$ cat config.mk
export PLATFORM = ihp-sg13g2
export DESIGN_NAME = sha_1_pad
export DESIGN_NICKNAME = d
export VERILOG_FILES = /design/src/rtl/sha_1_pad_pkg.sv /design/src/rtl/sha_1_pad.sv
export SDC_FILE = /design/constraint.sdc
export NUM_CORES = 2
export LEC_CHECK = 0
export BUFFER_PORTS_ARGS = -buffer_cell sg13g2_buf_4
export CELL_PAD_IN_SITES_DETAIL_PLACEMENT = 0
export CELL_PAD_IN_SITES_GLOBAL_PLACEMENT = 1
export CORE_ASPECT_RATIO = 0.8
export CORE_MARGIN = 20
export CORE_UTILIZATION = 40
export DETAILED_ROUTE_END_ITERATION = 16
export PLACE_DENSITY = 0.83
export SYNTH_ARGS = -nofsm -noshare
export SYNTH_HDL_FRONTEND = slang
export SYNTH_SLANG_ARGS = --single-unit
export TNS_END_PERCENT = 50
$ cat constraint.sdc
create_clock -name clk -period 4.2 [get_ports clk]
set_clock_uncertainty 0.05 [all_clocks]
set_input_delay 0.21 -clock clk [delete_from_list [all_inputs] [get_ports clk]]
set_output_delay 0.21 -clock clk [all_outputs]
set_load 0.01 [all_outputs]
$ cat src/rtl/sha_1_pad_pkg.sv
// SHA-1 padder shared constants, state encoding and last-word helper.
// Imported by the padder top level.
package sha_1_pad_pkg;

  localparam int LEN_W = 64;
  localparam int BLK_WORDS = 16;
  localparam logic [7:0] PAD_BYTE = 8'h80;

  typedef enum logic [2:0] {
    S_FILL,
    S_PAD,
    S_SEND,
    S_WAIT,
    S_LENBLK
  } state_t;

  // keep the first n bytes, put the pad marker at byte n, zero the rest
  function automatic logic [31:0] pad_word(
    input logic [31:0] d,
    input logic [2:0]  n
  );
    logic [31:0] w;
    w = '0;
    for (int b = 0; b < 4; b++) begin
      if (3'(b) < n)
        w[31-8*b -: 8] = d[31-8*b -: 8];
      else if (3'(b) == n)
        w[31-8*b -: 8] = PAD_BYTE;
    end
    return w;
  endfunction

endpackage

$ cat src/rtl/sha_1_pad.sv
// SHA-1 message padder: packs a 32-bit word stream into padded
// 512-bit blocks and hands them to the core one at a time.
module sha_1_pad
  import sha_1_pad_pkg::*;
(
  input  logic         clk,
  input  logic         rst,
  input  logic [31:0]  In_Data,
  input  logic         In_Valid,
  input  logic         In_Last,
  input  logic [2:0]   In_Bytes,
  output logic         In_Ready,
  output logic [511:0] Data,
  output logic [63:0]  Index,
  output logic         Enable,
  input  logic         Ready,
  output logic         Done
);

  state_t state_q, state_d;
  logic [4:0] wcnt_q, wcnt_d;
  logic [BLK_WORDS-1:0][31:0] buf_q, buf_d;
  logic [LEN_W-1:0] len_q, len_d;
  logic [63:0] idx_q, idx_d;
  logic pend_q, pend_d;
  logic fin_q, fin_d;
  logic lenblk_q, lenblk_d;
  logic rdy_q, rdy_d;
  logic en_q, en_d;
  logic [511:0] data_q, data_d;

  logic accept;
  logic [2:0] nb;
  logic [4:0] slot;
  logic pend;

  assign accept = In_Valid & rdy_q;
  assign nb = (In_Bytes > 3'd4) ? 3'd4 : In_Bytes;

  always_comb begin
    state_d = state_q;
    wcnt_d = wcnt_q;
    buf_d = buf_q;
    len_d = len_q;
    idx_d = idx_q;
    pend_d = pend_q;
    fin_d = fin_q;
    lenblk_d = lenblk_q;
    en_d = 1'b0;
    data_d = data_q;
    slot = wcnt_q;
    pend = pend_q;
    unique case (state_q)
      S_FILL: begin
        if (accept) begin
          wcnt_d = wcnt_q + 5'd1;
          if (In_Last) begin
            buf_d[wcnt_q[3:0]] = pad_word(In_Data, nb);
            len_d = len_q + {58'b0, nb, 3'b000};
            pend_d = (nb == 3'd4);
            state_d = S_PAD;
          end else begin
            buf_d[wcnt_q[3:0]] = In_Data;
            len_d = len_q + 64'd32;
            if (wcnt_q == 5'(BLK_WORDS - 1)) begin
              fin_d = 1'b0;
              lenblk_d = 1'b0;
              state_d = S_SEND;
            end
          end
        end
      end
      S_PAD: begin
        if (pend && slot < 5'(BLK_WORDS)) begin
          buf_d[slot[3:0]] = {PAD_BYTE, 24'h0};
          slot = slot + 5'd1;
          pend = 1'b0;
        end
        pend_d = pend;
        wcnt_d = slot;
        if (slot <= 5'd14 && !pend) begin
          buf_d[14] = len_q[63:32];
          buf_d[15] = len_q[31:0];
          fin_d = 1'b1;
          lenblk_d = 1'b0;
        end else begin
          fin_d = 1'b0;
          lenblk_d = 1'b1;
        end
        state_d = S_SEND;
      end
      S_SEND: begin
        en_d = 1'b1;
        data_d = buf_q;
        state_d = S_WAIT;
      end
      S_WAIT: begin
        if (Ready) begin
          idx_d = idx_q + 64'd1;
          wcnt_d = '0;
          buf_d = '0;
          if (fin_q) begin
            len_d = '0;
            idx_d = '0;
            fin_d = 1'b0;
            state_d = S_FILL;
          end else if (lenblk_q) begin
            lenblk_d = 1'b0;
            state_d = S_LENBLK;
          end else begin
            state_d = S_FILL;
          end
        end
      end
      S_LENBLK: begin
        buf_d = '0;
        if (pend_q) buf_d[0] = {PAD_BYTE, 24'h0};
        pend_d = 1'b0;
        buf_d[14] = len_q[63:32];
        buf_d[15] = len_q[31:0];
        fin_d = 1'b1;
        state_d = S_SEND;
      end
      default: state_d = S_FILL;
    endcase
    rdy_d = (state_d == S_FILL) && (wcnt_d < 5'(BLK_WORDS));
  end

  always_ff @(posedge clk) begin
    if (!rst) begin
      state_q <= S_FILL;
      wcnt_q <= '0;
      buf_q <= '0;
      len_q <= '0;
      idx_q <= '0;
      pend_q <= 1'b0;
      fin_q <= 1'b0;
      lenblk_q <= 1'b0;
      rdy_q <= 1'b0;
      en_q <= 1'b0;
      data_q <= '0;
    end else begin
      state_q <= state_d;
      wcnt_q <= wcnt_d;
      buf_q <= buf_d;
      len_q <= len_d;
      idx_q <= idx_d;
      pend_q <= pend_d;
      fin_q <= fin_d;
      lenblk_q <= lenblk_d;
      rdy_q <= rdy_d;
      en_q <= en_d;
      data_q <= data_d;
    end
  end

  assign In_Ready = rdy_q;
  assign Enable = en_q;
  assign Data = data_q;
  assign Index = idx_q;
  assign Done = (state_q == S_WAIT) & fin_q & Ready;

endmodule
==> flow_summary.yaml <==
sta:
  report.final.slew_viol_count: 0
  finalCritPeriodShare_pct: 69.5
  rsz0062_at_grt: "no"
  hold_viol_final: 0
  drv_fanout: 1
  finalCriticalPeriod_ns: 2.92
  setup_viol: 0
  tns_ns: 0
  worstMarginPinSlew_ns: 1.13
  max_freq_mhz: 342
  relSlewSlack_pct: 54.8
yosys:
  syn-cell-area_um2: 95900
  synthCells: 5266
  syn_avg_cell_area_um2: 18.2
  synth-seq-cells: 1162
  yosysWarnings: 1
  ys_types: 36
  synthFlopType: "dfrbpq_1"
  synth-seq-area-share_pct: 59.4
global_route:
  grt_pass1_wl_mm: 345
  antenna_found_initial: 0
  grt_pass1_vias: 41600
  grt_overflow: 0
  grt_usage_pct: 10.9
  grt_max_degree: 17
clock_network:
  cts_resized: 0
  insertion_delay_ns: 0.44
  postCtsSetupBuffers: 0
  cts.clk_slew.worst_paths_ns: 0.03
  cts-htree-levels: 5
  ctsRootBufferMaster: "buf_16"
  hold_buffers: 31
  clk_path_buf_depth: 4
  cts_buffers: 195
  clkSinkCount: 1162
  cts_tree: "done"
pwr:
  vdd_drop_max_uv: 3480
  p_leak_nw: 8100
  power_density_nw_per_um2: 222
route:
  wl_metal3_mm: 109
  wl_per_cell_um: 33.7
  finalWirelength_mm: 242
  drt-metal2-wl_mm: 126
  routed-wl-metal4_mm: 6.52
  firstDrtPassIters: 5
  vias: 40500
  viasPerCell: 5.64
  ant_nets: 0
  dr.first_iter.drc_count: 2142
  drc_errors: 0
setup_path:
  rr_worst_depth: 11
  required_ns: 4.47
  crit_fanout: 8
  end_kind: "flip-flop"
  worstReg2RegEnd: "buf_q[178]"
  worst_ep_arrival_time_ns: 3.19
  crit_type: "reg2reg"
  r2r-start: "state_q[2]"
  start_kind: "flip-flop"
  regToRegSetupSlack_ns: 1.28
floorplanning:
  nWellTaps: 0
  placementRows: 115
  ioPinCount: 619
  die_h_um: 478
  start_util_pct: 40.3
  die_w_um: 587
  dieArea_um2: 281000
  core_area_um2: 238000
cells_and_area:
  nets: 7212
  multi_input_area_um2: 32300
  seqCellArea_um2: 56900
  drive_gt1_share_pct: 12.2
  fillers: 13100
  fin_util_pct: 50.8
  layout_common_cells: "dfrbpq_1 (1162), tiehi (1162), nor2_1 (1032), buf_4 (622), a21oi_1 (565)"
  syn_to_final_growth_pct: 25.9
outcome:
  violations: "max-fanout violations"
  status: "complete, but fails checks"
place:
  gp_congestion: 0.535
  numPortBuffers: 618
  hpwlAfterDp_mm: 193
hold_path:
  worstHoldStart: "Ready"
  min_path_cells: 5
  hold_end: "Index[2]"
  hp-class: "in2reg"
job:
  max_cap_violations: 0
-- layer usage --
| layer | share of wire [%] | global-route usage [%] | vias to the layer above |
|---|---|---|---|
| Metal5 | 0.064 | 0.00240 | - |
| Metal4 | 2.7 | 0.302 | 16 |
| Metal3 | 45 | 17.9 | 733 |
| Metal2 | 52 | 26.1 | 18900 |
| Metal1 | - | - | 20900 |
-- final cells by class --
type | instances | share of cell area (%)
tie | 1162 | 6.99
multi-input combinational | 3451 | 26.8
sequential | 1162 | 47.2
timing repair buffer | 1170 | 11.1
antenna | 1 | 0.00451
clock buffer | 210 | 7.89
inverter | 30 | 0.137
-- synthesized netlist by cell type (10+ instances only) --
master,number,area [µm²]
a21oi_1,565,5130
nand2_1,108,784
or3_1,18,229
buf_2,280,2540
nand3_1,92,835
xnor2_1,38,552
buf_1,184,1340
buf_4,121,1760
inv_1,29,158
nor2b_1,547,4960
nor2_1,1032,7490
o21ai_1,89,807
buf_8,37,873
nand2b_1,16,145
nor3_1,37,336
and2_1,139,1260
and3_1,23,292
nand4_1,56,610
and4_1,19,276
xor2_1,57,827
dfrbpq_1,1162,56900
nor4_2,10,218
a21o_1,473,6010
nor4_1,18,196
a22oi_1,76,824
-- worst max-delay path: stages (launching register included) --
cell,delay [ns]
dfrbpq_1,0.21
buf_1,0.16
nor2b_1,0.26
nand2_1,0.38
a21oi_1,0.56
buf_1,0.34
o21ai_1,0.11
and2_1,0.15
buf_1,0.13
buf_1,0.15
buf_1,0.17
a21o_1,0.14
-- where the power goes --
group,switching [W],total (W),internal [W]
Sequential,0.0000281,0.0151,0.0151
Clock,0.00356,0.0108,0.00727
Combinational,0.000678,0.000854,0.000176
Total,0.00427,0.0268,0.0225
-- kinds of logic after synthesis --
group                     count (synthesis)  share of synthesized area, %
buffers and inverters                   652                          6.95
muxes                                     7                         0.132
and+or+nand+nor                        2140                          18.7
other                                     1                       0.00757
xor gates and xnor gates                 95                          1.44
DFF                                    1162                          59.4
AOI/OAI and AO/OA                      1209                          13.4
-- registers in the layout, summed over array words and instances, names as in the netlist --
name and count:
pend_q 1, Data 512, wcnt_q 5, lenblk_q 1, fin_q 1, Index 64, buf_q 512, len_q 61
In_Ready 1, state_q 3, Enable 1
-- per-stage QoR --
step           instance area, µm²  hold WS, ns  cells  worst slack, ns  power (W)
2_1_floorplan              104000        0.218   6427             2.67     0.0158
3_3_place_gp               111000        0.237   6944             1.26     0.0160
3_5_place_dp               111000        0.240   6944             1.18     0.0160
4_1_cts                    121000      0.00801   7185             1.15     0.0268
5_1_grt                    121000       0.0375   7185            0.927     0.0274
6_report                   121000        0.126   7186             1.28     0.0268
-- how the worst max path moves through the flow --
| stage | cells past startpoint | end | startpoint | slack [ns] |
|---|---|---|---|---|
| final | 11 | buf_q[178] | state_q[2] | 1.28 |
| after global routing | 11 | Data[364] | state_q[1] | 0.93 |
| after CTS | 11 | Data[364] | state_q[1] | 1.15 |
| after detailed placement | 11 | Data[364] | state_q[1] | 1.18 |
| after global placement | 11 | Data[118] | state_q[1] | 1.26 |
| after floorplan | 11 | len_q[61] | len_q[14] | 2.67 |
Note: power is estimated with default switching activity, not from simulation.
